`config.mk`:
```
export PLATFORM = ihp-sg13g2
export DESIGN_NAME = ps2_rx_fifo
export DESIGN_NICKNAME = d
export VERILOG_FILES = /design/src/rtl/ps2_rx_fifo.sv
export SDC_FILE = /design/constraint.sdc
export NUM_CORES = 1
export LEC_CHECK = 0
export BUFFER_PORTS_ARGS = -buffer_cell sg13g2_buf_2
export CAP_MARGIN = 10
export CORE_UTILIZATION = 61
export DETAILED_ROUTE_END_ITERATION = 12
export PLACE_DENSITY = 0.82
export SYNTH_ARGS = -nofsm -noshare
export SYNTH_HDL_FRONTEND = slang
export SYNTH_SLANG_ARGS = --single-unit
```
`constraint.sdc`:
```
create_clock -name ref_clk -period 2.2 [get_ports ref_clk]
set_input_delay 0.66 -clock ref_clk [delete_from_list [all_inputs] [get_ports ref_clk]]
set_output_delay 0.66 -clock ref_clk [all_outputs]
set_load 0.01 [all_outputs]
```
`src/rtl/ps2_rx_fifo.sv`:
```
// PS/2 device-to-host receiver: input synchronizers, frame FSM, parity/stop check and show-ahead receive FIFO.
// Optional bit-edge timeout is enabled by defining PS2_RX_TIMEOUT_EN.
module ps2_rx_fifo #(
  parameter int unsigned DATA_W      = 8,
  parameter int unsigned FIFO_DEPTH  = 4,
  parameter int unsigned SYNC_STAGES = 2,
  parameter int unsigned PARITY_ODD  = 1,
  parameter int unsigned TIMEOUT_CYC = 800
) (
  input  logic                             ref_clk,
  input  logic                             reset,
  input  logic                             clk_in,
  input  logic                             serial_in,
  input  logic                             rx_done,
  output logic [DATA_W-1:0]                data_out,
  output logic                             receive,
  output logic [$clog2(FIFO_DEPTH+1)-1:0]  count,
  output logic                             overflow,
  output logic                             parity_err,
  output logic                             frame_err
);

  localparam int unsigned PTR_W = $clog2(FIFO_DEPTH);
  localparam int unsigned CNT_W = $clog2(FIFO_DEPTH + 1);
  localparam int unsigned BIT_W = (DATA_W > 1) ? $clog2(DATA_W) : 1;

  if (FIFO_DEPTH < 2 || (FIFO_DEPTH & (FIFO_DEPTH - 1)) != 0) begin : g_bad_depth
    $error("ps2_rx_fifo: FIFO_DEPTH must be a power of 2 and >= 2");
  end
  if (SYNC_STAGES < 2) begin : g_bad_sync
    $error("ps2_rx_fifo: SYNC_STAGES must be >= 2");
  end
  if (TIMEOUT_CYC < 2) begin : g_bad_tmo
    $error("ps2_rx_fifo: TIMEOUT_CYC must be >= 2");
  end

  typedef enum logic [2:0] {
    ST_IDLE,
    ST_DATA,
    ST_PARITY,
    ST_STOP,
    ST_WAIT_IDLE
  } state_e;

  logic [SYNC_STAGES-1:0] clk_sync_q, clk_sync_d;
  logic [SYNC_STAGES-1:0] dat_sync_q, dat_sync_d;
  logic                   clk_prev_q, clk_prev_d;
  state_e                 state_q, state_d;
  logic [BIT_W-1:0]       bit_cnt_q, bit_cnt_d;
  logic [DATA_W-1:0]      shift_q, shift_d;
  logic                   par_q, par_d;
  logic [DATA_W-1:0]      mem_q [FIFO_DEPTH];
  logic [DATA_W-1:0]      mem_d [FIFO_DEPTH];
  logic [PTR_W-1:0]       wr_ptr_q, wr_ptr_d;
  logic [PTR_W-1:0]       rd_ptr_q, rd_ptr_d;
  logic [CNT_W-1:0]       count_q, count_d;
  logic                   receive_q, receive_d;
  logic [DATA_W-1:0]      data_out_q, data_out_d;
  logic                   overflow_q, overflow_d;
  logic                   parity_err_q, parity_err_d;
  logic                   frame_err_q, frame_err_d;
`ifdef PS2_RX_TIMEOUT_EN
  localparam int unsigned TMO_W = $clog2(TIMEOUT_CYC + 1);
  logic [TMO_W-1:0]       tmo_q, tmo_d;
`endif

  logic fall_c;
  logic sdat_c;
  logic push_req_c;
  logic pop_c;
  logic full_c;
  logic push_c;

  assign fall_c = clk_prev_q & ~clk_sync_q[SYNC_STAGES-1];
  assign sdat_c = dat_sync_q[SYNC_STAGES-1];

  // Synchronizers, edge detect and frame FSM
  always_comb begin
    clk_sync_d   = {clk_sync_q[SYNC_STAGES-2:0], clk_in};
    dat_sync_d   = {dat_sync_q[SYNC_STAGES-2:0], serial_in};
    clk_prev_d   = clk_sync_q[SYNC_STAGES-1];
    state_d      = state_q;
    bit_cnt_d    = bit_cnt_q;
    shift_d      = shift_q;
    par_d        = par_q;
    push_req_c   = 1'b0;
    parity_err_d = 1'b0;
    frame_err_d  = 1'b0;

    case (state_q)
      ST_IDLE: begin
        if (fall_c && !sdat_c) begin
          state_d   = ST_DATA;
          bit_cnt_d = '0;
        end
      end
      ST_DATA: begin
        if (fall_c) begin
          shift_d[bit_cnt_q] = sdat_c;
          if (bit_cnt_q == BIT_W'(DATA_W - 1)) begin
            state_d = ST_PARITY;
          end else begin
            bit_cnt_d = bit_cnt_q + BIT_W'(1);
          end
        end
      end
      ST_PARITY: begin
        if (fall_c) begin
          par_d   = sdat_c;
          state_d = ST_STOP;
        end
      end
      ST_STOP: begin
        if (fall_c) begin
          if (sdat_c) begin
            if (((^shift_q) ^ par_q) == 1'(PARITY_ODD)) begin
              push_req_c = 1'b1;
            end else begin
              parity_err_d = 1'b1;
            end
            state_d = ST_IDLE;
          end else begin
            frame_err_d = 1'b1;
            state_d     = ST_WAIT_IDLE;
          end
        end
      end
      ST_WAIT_IDLE: begin
        if (sdat_c) begin
          state_d = ST_IDLE;
        end
      end
      default: state_d = ST_IDLE;
    endcase

`ifdef PS2_RX_TIMEOUT_EN
    // Stall watchdog: restarts on every falling edge while a frame is open
    tmo_d = '0;
    if (state_q == ST_DATA || state_q == ST_PARITY || state_q == ST_STOP) begin
      if (fall_c) begin
        tmo_d = '0;
      end else if (tmo_q == TMO_W'(TIMEOUT_CYC - 1)) begin
        frame_err_d = 1'b1;
        push_req_c  = 1'b0;
        state_d     = ST_IDLE;
      end else begin
        tmo_d = tmo_q + TMO_W'(1);
      end
    end
`endif
  end

  // Show-ahead FIFO; a pop frees a slot for a same-cycle push even when full
  always_comb begin
    pop_c      = rx_done & receive_q;
    full_c     = (count_q == CNT_W'(FIFO_DEPTH));
    push_c     = push_req_c & (~full_c | pop_c);
    mem_d      = mem_q;
    wr_ptr_d   = wr_ptr_q;
    rd_ptr_d   = rd_ptr_q;
    count_d    = count_q;
    overflow_d = overflow_q | (push_req_c & full_c & ~pop_c);

    if (push_c) begin
      mem_d[wr_ptr_q] = shift_q;
      wr_ptr_d        = wr_ptr_q + PTR_W'(1);
    end
    if (pop_c) begin
      rd_ptr_d = rd_ptr_q + PTR_W'(1);
    end
    case ({push_c, pop_c})
      2'b10:   count_d = count_q + CNT_W'(1);
      2'b01:   count_d = count_q - CNT_W'(1);
      default: count_d = count_q;
    endcase

    receive_d  = (count_d != '0);
    data_out_d = receive_d ? mem_d[rd_ptr_d] : '0;
  end

  always_ff @(posedge ref_clk) begin
    if (reset) begin
      clk_sync_q   <= '1;
      dat_sync_q   <= '1;
      clk_prev_q   <= 1'b1;
      state_q      <= ST_IDLE;
      bit_cnt_q    <= '0;
      shift_q      <= '0;
      par_q        <= 1'b0;
      wr_ptr_q     <= '0;
      rd_ptr_q     <= '0;
      count_q      <= '0;
      receive_q    <= 1'b0;
      data_out_q   <= '0;
      overflow_q   <= 1'b0;
      parity_err_q <= 1'b0;
      frame_err_q  <= 1'b0;
      for (int i = 0; i < FIFO_DEPTH; i++) begin
        mem_q[i] <= '0;
      end
`ifdef PS2_RX_TIMEOUT_EN
      tmo_q        <= '0;
`endif
    end else begin
      clk_sync_q   <= clk_sync_d;
      dat_sync_q   <= dat_sync_d;
      clk_prev_q   <= clk_prev_d;
      state_q      <= state_d;
      bit_cnt_q    <= bit_cnt_d;
      shift_q      <= shift_d;
      par_q        <= par_d;
      wr_ptr_q     <= wr_ptr_d;
      rd_ptr_q     <= rd_ptr_d;
      count_q      <= count_d;
      receive_q    <= receive_d;
      data_out_q   <= data_out_d;
      overflow_q   <= overflow_d;
      parity_err_q <= parity_err_d;
      frame_err_q  <= frame_err_d;
      for (int i = 0; i < FIFO_DEPTH; i++) begin
        mem_q[i] <= mem_d[i];
      end
`ifdef PS2_RX_TIMEOUT_EN
      tmo_q        <= tmo_d;
`endif
    end
  end

  assign data_out   = data_out_q;
  assign receive    = receive_q;
  assign count      = count_q;
  assign overflow   = overflow_q;
  assign parity_err = parity_err_q;
  assign frame_err  = frame_err_q;

endmodule

```
# Word-level counts from Yosys, hierarchy flattened
# Index checks and enable logic that the tools add are counted.
# classes
n_addsub	5
order_cmp	5
n_eq_ne	15
muxes	30
n_bitwise	17
reduce_logical	15
# op_table
op	count
bitwise mux 32 bit	1
two-way mux 32 bit	1
two-way mux 3 bit	10
two-way mux 8 bit	3
binary-select mux 8 bit (select 2 bit)	1
demux 8 bit (select 2 bit)	1
case mux 3 bit (5 select lines)	1
inequality test 2 bit (second input constant)	7
case mux 3 bit (2 select lines)	2
equality test 3 bit (second input constant)	3
bitwise mux 8 bit	1
XOR reduction 8 bit	1
two-way mux 1 bit	7
NOT 1 bit	7
adder 3 x 1 -> 3 bit (second input constant)	2
equality test 3 x 2 -> 1 bit (second input constant)	2
greater-or-equal comparator 3 bit (second input constant)	2
NOT 2 -> 3 bit	2
AND reduction 6 bit	1
AND 1 bit	5
adder 2 x 1 -> 2 bit (second input constant)	2
< comparator 3 x 4 -> 1 bit (second input constant)	1
AND reduction 2 bit	2
AND reduction 4 bit	1
other kinds (18)	21
# totals
register_bits	71
inputBits	5
out_inout_bits	15
word_cells	106

# Longest topological paths before layout
# Gate-level depths: netlist of the first run.
# logic_depth
word_depth	12
ltp_mapped	11
mapped_depth_nobuf	7

# Least setup slack after synthesis of the first run
# No wires, ideal clock.
# synth_path
path_type	input to register
startpoint	in rx_done
endpoint	reg data_out_q[5] (netlist: data_out[5])
setup_ps	134
t_arrival_ps	1771
required_time_ps	2066
setup_slack_ps	294
path_stages	11
n_path_buf	4
cell_sequence	nand2_1 > buf_2 > nand3_1 > buf_4 > buf_4 > nand4_1 > mux2_2 > buf_8 > and2_1 > or4_1 > nor4_2
# synth_between
elab_chain_cells	8
elab_cells_between_ends	15
classes_between	2 x eq/ne; 6 x mux; 5 x bitwise; 2 x reduce/logical
# synth_lines
element	line_no	text
start: declaration	14	input logic rx_done,
AND 1 bit *	155	pop_c = rx_done & receive_q;
bitwise OR 1 bit	157	push_c = push_req_c & (~full_c | pop_c);
AND 1 bit	157	
equality test 2 x 1 -> 1 bit / equality test 2 bit (equally long branches)	171	case ({push_c, pop_c})
case mux 3 bit (2 select lines)	171	
nonzero test 3 bit	177	receive_d = (count_d != '0);
NOT 1 bit (no source line)	n/a	
OR reduction 2 bit (no source line)	n/a	
end signal: assignment	216	data_out_q <= data_out_d;
end: declaration	58	logic [DATA_W-1:0] data_out_q, data_out_d;
# Mark *: on every way between the ends. The rest lies on a longest branch, timed or not. The select of a mux whose other input is x is not followed.
# A chain may end at the register's enable or synchronous reset.

# Final worst setup path of the first run
# layout_path
startpoint	reg state_q[0]
endpoint	reg data_out_q[5] (netlist: data_out[5])
# layout_between
elab_chain_cells	8
elab_cells_between_ends	13
classes_between	3 x eq/ne; 6 x mux; 2 x bitwise; 2 x reduce/logical
# layout_lines
element	line_no	text
start: declaration	48	state_e state_q, state_d;
start signal: assignment	208	state_q <= state_d;
equality test 3 x 2 -> 1 bit *	90	case (state_q)
two-way mux 1 bit *	90	
AND 1 bit *	157	
equality test 2 x 1 -> 1 bit / equality test 2 bit (equally long branches)	171	
case mux 3 bit (2 select lines)	171	
nonzero test 3 bit	177	
NOT 1 bit (no source line)	n/a	
OR reduction 2 bit (no source line)	n/a	
# Marks and branches as above.

==> impl_metrics.toml, run 1 <==
[synthesis]
yosysUniqueCellTypes = 36
syn_area_um2 = 7410
synth.avg_cell_area_um2 = 17.7
yosysWarnings = 1
ys_ff_latch = 71
synth_ff_type = "dfrbpq_1"
syn_inst = 418
synth_seq_area_share_pct = 46.9

[worst_setup_path]
cp_top_family = "simple AND/OR/NAND/NOR gates"
cp-start-kind = "flop"
crit_required_ps = 2390
cp_max_fo = 8
worstSetupEndpointType = "flop"
cp_slowest_cell = "nor3_2"
path_buf_inv = 2
max_stage_delay_ps = 250
cpMostUsedCell = "buf_1"
ff2ff_path_depth = 9
crit_path_cell_trace = "nand3b_1 -> nor3_2 -> buf_1 -> nand4_1 -> mux2_2 -> buf_1 -> and2_1 -> or4_1 -> nor4_2"
cp.depth = 9
worst-setup-path-type = "reg2reg"
cp.arrival_ps = 2230

[detailed_routing]
drcViolationCount = 0
wl_per_cell_um = 22.5
num_vias = 3116
initialDrtViolationCount = 257
viasPerCell = 5.84
antenna_left = 0
dr.pass1.iters = 4
routed_wl_um = 12000

[placed_design]
dp_worst_setup_slack_ps = 160
hpwl_um = 8810
place.gp.congestion = 0.468
dp.cells = 508
io_buffers = 19

[grt]
antenna_found_initial = 0
grt_pass1_wl_um = 19700
grt_start_max_net_pins = 17
grt_usage_pct = 8.15
grt_pass1_vias = 3096
grt_overflow = 0

[timing]
setup_ws_ps = 163
drv_fanout = 1
fin_tns_setup_ps = 0
min_period_ps = 2040
finalClockSkew_ps = 4.23
hold_violations = 0
worstMarginPinSlew_ps = 337
post-route-period-util_pct = 92.6
setup_viol = 0
fmax_mhz = 491
slew_violations = 0
rsz0062_at_grt = "no"
whs_ps = 285
relSlewSlack_pct = 86.6

[cells_and_area]
fillers = 552
syn_to_final_growth_pct = 11.3
antennaDiodeCount = 0
drive_gt1_share_pct = 9.36
fin_nets = 532
final_cells = 534

[run_status]
violations = "max-fanout violations"
run_status = "complete, but fails checks"

[cts]
cts_made_buffers = 17
cts_hold_buf = 0
post_cts_resize_count = 0
htree_num_levels = 4
clkSinkCount = 71
clkTransAtPathRegs_ps = 30
clk_latency_ps = 330
clockBufferDepth = 2
cts_tree = "done"
postCtsSetupBuffers = 0
root_buffer = "buf_4"

[die]
die_w_um = 145
die_area_um2 = 21100
fp.coreArea_um2 = 11600
start_util_pct = 63.7
die_h_um = 145
io_pins = 20
std_cell_rows = 28
num_tap_cells = 0

[job]
cap_viol_max_count = 0

[power_and_ir_drop]
combPwrFrac_pct = 5.1
p_leak_nw = 253
power.share.sequential_pct = 62.4
power_density_nw_per_um2 = 342
p_switching_mw = 0.461
irDropWorstVdd_v = 0.00267
clock_power_share_pct = 32.5
p_int_mw = 2.36
switching_share_pct = 16.3

[worst_hold_path]
hold_path.class = "reg2reg"
min_path_cells = 1
[placed cells by master (no fill, tap or decap), drive strengths merged, types with 11 or more instances in the layout]
cell type	count
a21oi	19
and2	49
buf	78
dfrbpq	71
inv	19
mux2	41
nand2	18
nand3	13
nand4	11
nor2	40
nor3	19
nor4	12
tiehi	71
xnor2	14
[synth_stat cells, types with 2 or more instances]
cell type,instances,area [um^2]
and2_1,49,445
or2_1,8,72.6
mux2_1,35,635
and3_1,4,50.8
or3_1,4,50.8
and4_1,2,29.0
buf_8,7,165
nor2_1,40,290
nand4_1,11,120
nor4_1,7,76.2
xor2_1,3,43.5
inv_1,9,49.0
a221oi_1,6,87.1
a21o_1,2,25.4
o21ai_1,8,72.6
nand3b_1,4,50.8
buf_1,12,87.1
nand3_1,13,118
buf_4,12,174
nand2_1,18,131
xnor2_1,14,203
buf_2,8,72.6
dfrbpq_1,71,3480
a21oi_1,19,172
buf_16,2,90.7
or4_1,5,72.6
mux2_2,6,120
nand2b_1,7,63.5
nor3_1,18,163
nor2b_1,4,36.3
nor4_2,5,109
[cells by family (layout without fill, tap and decap cells)]
kind of cell	Yosys count	count (layout)	share of synthesized area [%]
other	1	71	0.0979
buffers and inverters	51	97	8.72
flip-flops	71	71	46.9
multiplexers	41	41	10.2
AND/OR/NAND/NOR	201	201	25.8
AO/OA/AOI/OAI	36	36	4.97
XOR/XNOR	17	17	3.33
[state kept, by name, indices dropped and copies added, names as in the netlist]
name	cells
mem_q	32
data_out	8
shift_q	8
bit_cnt_q	3
count	3
state_q	3
clk_sync_q	2
dat_sync_q	2
rd_ptr_q	2
wr_ptr_q	2
clk_prev_q	1
frame_err	1
overflow	1
par_q	1
parity_err	1
receive	1
[metal layers]
layer | share of wire [%] | track usage (%) | wire length, um
Metal3 | 41 | 11.7 | 4860
Metal4 | 5.6 | 0.153 | 669
Metal2 | 54 | 22.1 | 6440
Metal5 | 0.20 | 0 | 24
[worst reg2reg max path, stage delays in order (launching register included)]
cell	delay, ps
dfrbpq_1	220
nand3b_1	210
nor3_2	250
buf_1	230
nand4_1	150
mux2_2	230
buf_1	180
and2_1	110
or4_1	230
nor4_2	90
[final timing paths]
| path | slack (ps) | start | to |
|---|---|---|---|
| hold reg to reg | 280 | dat_sync_q[0]$_SDFF_PP1_ | dat_sync_q[1]$_SDFF_PP1_ |
| hold / removal | 280 | dat_sync_q[0]$_SDFF_PP1_ | dat_sync_q[1]$_SDFF_PP1_ |
| setup reg to reg | 160 | state_q[0]$_SDFFE_PP0P_ | data_out[5]$_SDFF_PP0_ |
| setup / recovery | 160 | state_q[0]$_SDFFE_PP0P_ | data_out[5]$_SDFF_PP0_ |
[stage by stage]
step	power (mW)	area (um^2)	util [%]
final	2.82	8250	70.9
after detailed placement	1.92	7810	67.1
after global routing	2.92	8250	70.9
after global placement	1.91	7810	67.1
after floorplan	1.89	7920	-
after CTS	2.84	8250	70.9
[area by class of cell]
type	instances	area, um^2	area share, %
clock buffer	17	392	4.75
clock inverter	9	49.0	0.594
inverter	10	56.2	0.682
multi-input combinational	295	3280	39.8
sequential	71	3480	42.2
tie	71	515	6.25
timing repair buffer	61	477	5.79
[power by group through the flow]
stage / Clock (mW) / Sequential, mW / Combinational (mW)
4_1_cts: 0.937 / 1.76 / 0.139
5_1_grt: 0.999 / 1.76 / 0.161
3_5_place_dp: 0 / 1.78 / 0.137
6_report: 0.919 / 1.76 / 0.143
2_1_floorplan: 0 / 1.78 / 0.109
3_3_place_gp: 0 / 1.78 / 0.134
Note: power is estimated with default switching activity, not from simulation.
==> inputs of run 2 (changes only) <==
--- a/config.mk
+++ b/config.mk
@@ -10,6 +10,7 @@
 export CORE_UTILIZATION = 61
 export DETAILED_ROUTE_END_ITERATION = 12
 export PLACE_DENSITY = 0.82
+export REMOVE_ABC_BUFFERS = 1
 export SYNTH_ARGS = -nofsm -noshare
 export SYNTH_HDL_FRONTEND = slang
 export SYNTH_SLANG_ARGS = --single-unit
==> impl_metrics.toml, run 2 (same netlist as run 1, synthesis figures left out) <==
[cts]
cts_made_buffers = 17
cts_tree = "done"
clk_latency_ps = 340
clockBufferDepth = 2
htree_num_levels = 4
clkSinkCount = 71
post_cts_resize_count = 0
clkTransAtPathRegs_ps = 40
postCtsSetupBuffers = 0
root_buffer = "buf_4"
cts_hold_buf = 0

[cells_and_area]
drive_gt1_share_pct = 9.93
fin_nets = 532
largest_reg_flops = 32
syn_to_final_growth_pct = 11.4
largest-register = "mem_q"
final_cell_area_um2 = 8260
antennaDiodeCount = 0
final_cells = 534
final_cell_mix = "dfrbpq_1 (71), tiehi (71), and2_1 (49)"

[placed_design]
dp_worst_setup_slack_ps = 117
io_buffers = 19
place.gp.congestion = 0.456
hpwl_um = 8900
dpl_cell_area_um2 = 7820
dp.cells = 508

[run_status]
run_status = "complete, but fails checks"
violations = "max-fanout violations"

[timing]
setup_ws_ps = 223
hold_violations = 0
finalClockSkew_ps = 11.9
fmax_mhz = 506
relSlewSlack_pct = 86.5
worstMarginPinSlew_ps = 337
post-route-period-util_pct = 89.9
setup_viol = 0
min_period_ps = 1980
fin_tns_setup_ps = 0
slew_violations = 0
drv_fanout = 1
rsz0062_at_grt = "no"

[die]
io_pins = 20
die_w_um = 145
num_tap_cells = 0
die_area_um2 = 21100
std_cell_rows = 28
fp.coreArea_um2 = 11600
die_h_um = 145
start_util_pct = 63.7

[detailed_routing]
wl_metal3_um = 4780
wl_per_cell_um = 21.6
wl_metal2_um = 6140
viasPerCell = 5.77
num_vias = 3082
routed_wl_um = 11600
antenna_left = 0
dr.pass1.iters = 5
initialDrtViolationCount = 283
wl_metal4_um = 632
drcViolationCount = 0

[grt]
antenna_found_initial = 0
grt_overflow = 0
grt_start_max_net_pins = 17
grt_pass1_vias = 3099
grt_pass1_wl_um = 19000
grt_usage_pct = 7.87

[worst_setup_path]
cp.arrival_ps = 2180
cp_max_fo = 8
worst-setup-path-type = "reg2reg"
cp-start-kind = "flop"
worstSetupEndpointType = "flop"
crit_required_ps = 2410
ff2ff_path_depth = 9

[power_and_ir_drop]
power_density_nw_per_um2 = 341
p_leak_nw = 252
irDropWorstVdd_v = 0.00332
fin_total_pwr_mw = 2.82

[worst_hold_path]
hold_path.class = "reg2reg"
min_path_cells = 1

[job]
cap_viol_max_count = 0
-- run 2: cell types whose count changed in the layout (fill, tap and decap cells not counted) --
cell   change
buf_1      -3
buf_2      +2
buf_4      +1
-- run 2: worst paths after layout --
| path | slack, ps | endpoint | startpoint |
|---|---|---|---|
| worst max-delay path | 220 | data_out[6]$_SDFF_PP0_ | state_q[0]$_SDFFE_PP0P_ |
| worst min-delay path | 280 | dat_sync_q[1]$_SDFF_PP1_ | dat_sync_q[0]$_SDFF_PP1_ |
| worst max register to register | 220 | data_out[6]$_SDFF_PP0_ | state_q[0]$_SDFFE_PP0P_ |
| worst min register to register | 280 | dat_sync_q[1]$_SDFF_PP1_ | dat_sync_q[0]$_SDFF_PP1_ |
-- run 2: metrics by stage --
step | util [%] | hold WS [ps]
2_1_floorplan | - | 264
3_3_place_gp | 67.2 | 271
3_5_place_dp | 67.2 | 273
4_1_cts | 71.0 | 287
5_1_grt | 71.0 | 296
6_report | 71.0 | 283
-- run 2: final cells by class --
cell class / instances / area (um^2)
Inverter: 10 / 56.2
Multi-Input combinational cell: 295 / 3280
Clock buffer: 17 / 392
Sequential cell: 71 / 3480
Timing Repair Buffer: 61 / 488
Fill cell: 548 / 3380
Clock inverter: 9 / 49.0
Tie cell: 71 / 515
-- run 2: per-layer routing --
metal	share of wire, %	global-route usage (%)	vias up
Metal1	-	-	1638
Metal3	41	11.5	105
Metal2	53	21.1	1337
Metal4	5.5	0.109	2
Metal5	0.035	0	-
-- run 2: worst max-delay path, stage by stage, from the launching register on --
cell      delay (ps)
dfrbpq_1         220
nand3b_1         240
nor3_2           250
buf_1            220
nand4_1          170
mux2_1           230
buf_2            170
mux2_1           180
nor2_1            60
nor4_2           130
-- run 2: where the power goes --
group | internal (mW) | switching [mW]
Combinational | 0.0492 | 0.0926
Sequential | 1.75 | 0.00787
Clock | 0.560 | 0.353
==> inputs of run 3 (changes only) <==
--- a/config.mk
+++ b/config.mk
@@ -7,10 +7,13 @@
 export LEC_CHECK = 0
 export BUFFER_PORTS_ARGS = -buffer_cell sg13g2_buf_2
 export CAP_MARGIN = 10
-export CORE_UTILIZATION = 61
+export CELL_PAD_IN_SITES_DETAIL_PLACEMENT = 2
+export CELL_PAD_IN_SITES_GLOBAL_PLACEMENT = 2
+export CORE_UTILIZATION = 43
 export DETAILED_ROUTE_END_ITERATION = 12
-export PLACE_DENSITY = 0.82
+export PLACE_DENSITY_LB_ADDON = 0.1
 export REMOVE_ABC_BUFFERS = 1
+export SLEW_MARGIN = 20
 export SYNTH_ARGS = -nofsm -noshare
 export SYNTH_HDL_FRONTEND = slang
 export SYNTH_SLANG_ARGS = --single-unit
==> impl_metrics.toml, run 3 (same netlist as run 1, synthesis figures left out) <==
[worst_setup_path]
crit_start = "shift_q[6]$_SDFFE_PP0P_"
worst-setup-path-type = "reg2reg"
reg2reg_to = "data_out[3]$_SDFF_PP0_"
cp_top_family = "XOR/XNOR gates"
crit_path_cell_trace = "xnor2_1 -> xnor2_1 -> xnor2_1 -> buf_1 -> mux2_2 -> buf_2 -> and2_1 -> or4_1 -> nor4_2"
cp-start-kind = "flop"
crit_required_ps = 2390
cp_max_fo = 8
cpMostUsedCell = "xnor2_1"
path_buf_inv = 2
worstSetupEndpointType = "flop"
cp_slowest_cell = "dfrbpq_1"
ff2ff_path_depth = 9
max_stage_delay_ps = 290
reg2reg_from = "shift_q[6]$_SDFFE_PP0P_"
cp.arrival_ps = 2090
regToRegSetupSlack_ps = 300

[cts]
clockBufferDepth = 2
clk_latency_ps = 330
root_buffer = "buf_4"
clkTransAtPathRegs_ps = 30
post_cts_resize_count = 0
cts_made_buffers = 17
cts_tree = "done"
htree_num_levels = 4
postCtsSetupBuffers = 0
clkSinkCount = 71
cts_hold_buf = 0

[detailed_routing]
wl_metal2_um = 7820
routed.top_layer = "Metal4"
initialDrtViolationCount = 105
dr.pass1.iters = 4
wl_metal4_um = 133
wl_metal3_um = 5970
num_vias = 3064
routed_wl_um = 13900
viasPerCell = 5.68
wl_per_cell_um = 25.8
drcViolationCount = 0
antenna_left = 0

[cells_and_area]
fillers = 1105
multi_input_area_um2 = 3280
regArea_um2 = 3480
largest_reg_flops = 32
final_cell_area_um2 = 8300
fin_nets = 537
antennaDiodeCount = 0
syn_to_final_growth_pct = 12.1
largest-register = "mem_q"
final_util_pct = 49.5
drive_gt1_share_pct = 10.0
final_cell_mix = "dfrbpq_1 (71), tiehi (71), and2_1 (49)"

[timing]
finalClockSkew_ps = 3.62
rsz0062_at_grt = "no"
min_period_ps = 1900
slew_violations = 0
drv_fanout = 1
worstMarginPinSlew_ps = 288
fin_tns_setup_ps = 0
setup_viol = 0
fmax_mhz = 526
relSlewSlack_pct = 88.5
hold_violations = 0
post-route-period-util_pct = 86.4

[power_and_ir_drop]
irDropWorstVdd_v = 0.00966
p_leak_nw = 547
power_density_nw_per_um2 = 342

[die]
std_cell_rows = 34
start_util_pct = 44.2
die_area_um2 = 27600
die_w_um = 166
fp.coreArea_um2 = 16800
io_pins = 20
die_h_um = 166
num_tap_cells = 0

[run_status]
run_status = "complete, but fails checks"
violations = "max-fanout violations"

[worst_hold_path]
hold_path.class = "reg2reg"
min_path_cells = 1
hold_end = "clk_sync_q[1]$_SDFF_PP1_"
min-delay-start = "clk_sync_q[0]$_SDFF_PP1_"

[placed_design]
dpl_cell_area_um2 = 7860
io_buffers = 19
place.gp.congestion = 0.452
hpwl_um = 10400

[grt]
grt_start_max_net_pins = 17
grt_pass1_wl_um = 23100
grt_usage_pct = 7.32
grt_pass1_vias = 3441
antenna_found_initial = 0
grt_overflow = 0

[job]
cap_viol_max_count = 0
-- run 3: cell count changes in the layout (fill, tap and decap cells not counted), sizes merged --
cell,delta
buf,+5
-- run 3: worst max path at each step --
stage	to	slack (ps)	depth (start not counted)
2_1_floorplan	data_out[0]$_SDFF_PP0_	120	7
3_3_place_gp	data_out[6]$_SDFF_PP0_	160	11
3_5_place_dp	data_out[1]$_SDFF_PP0_	90	9
4_1_cts	data_out[2]$_SDFF_PP0_	270	9
5_1_grt	data_out[2]$_SDFF_PP0_	100	9
6_report	data_out[3]$_SDFF_PP0_	300	9
-- run 3: layout make-up --
type,count,share of cell area [%]
inverters,10,0.677
flip-flops and latches,71,41.9
tie cells,71,6.20
clock inverters,9,0.590
repair buffers,66,6.45
clock buffers,17,4.72
multi-input cells,295,39.5
-- run 3: power by group --
part           switching, mW  internal (mW)  total (mW)
Clock                  0.374          0.560       0.935
Combinational         0.0961         0.0508       0.147
Sequential           0.00814           1.75        1.76
-- run 3: per-stage QoR --
step | total power [mW] | hold slack [ps] | std cells | setup WS, ps
6_report | 2.84 | 286 | 539 | 300
3_3_place_gp | 1.92 | 270 | 513 | 165
5_1_grt | 2.95 | 300 | 539 | 100
2_1_floorplan | 1.87 | 264 | 447 | 124
3_5_place_dp | 1.93 | 277 | 513 | 93.0
4_1_cts | 2.87 | 292 | 539 | 266
-- run 3: layer usage --
metal	vias up	track usage [%]
Metal1	1647	-
Metal5	-	0
Metal2	1394	19.3
Metal3	23	11.0
Metal4	0	0
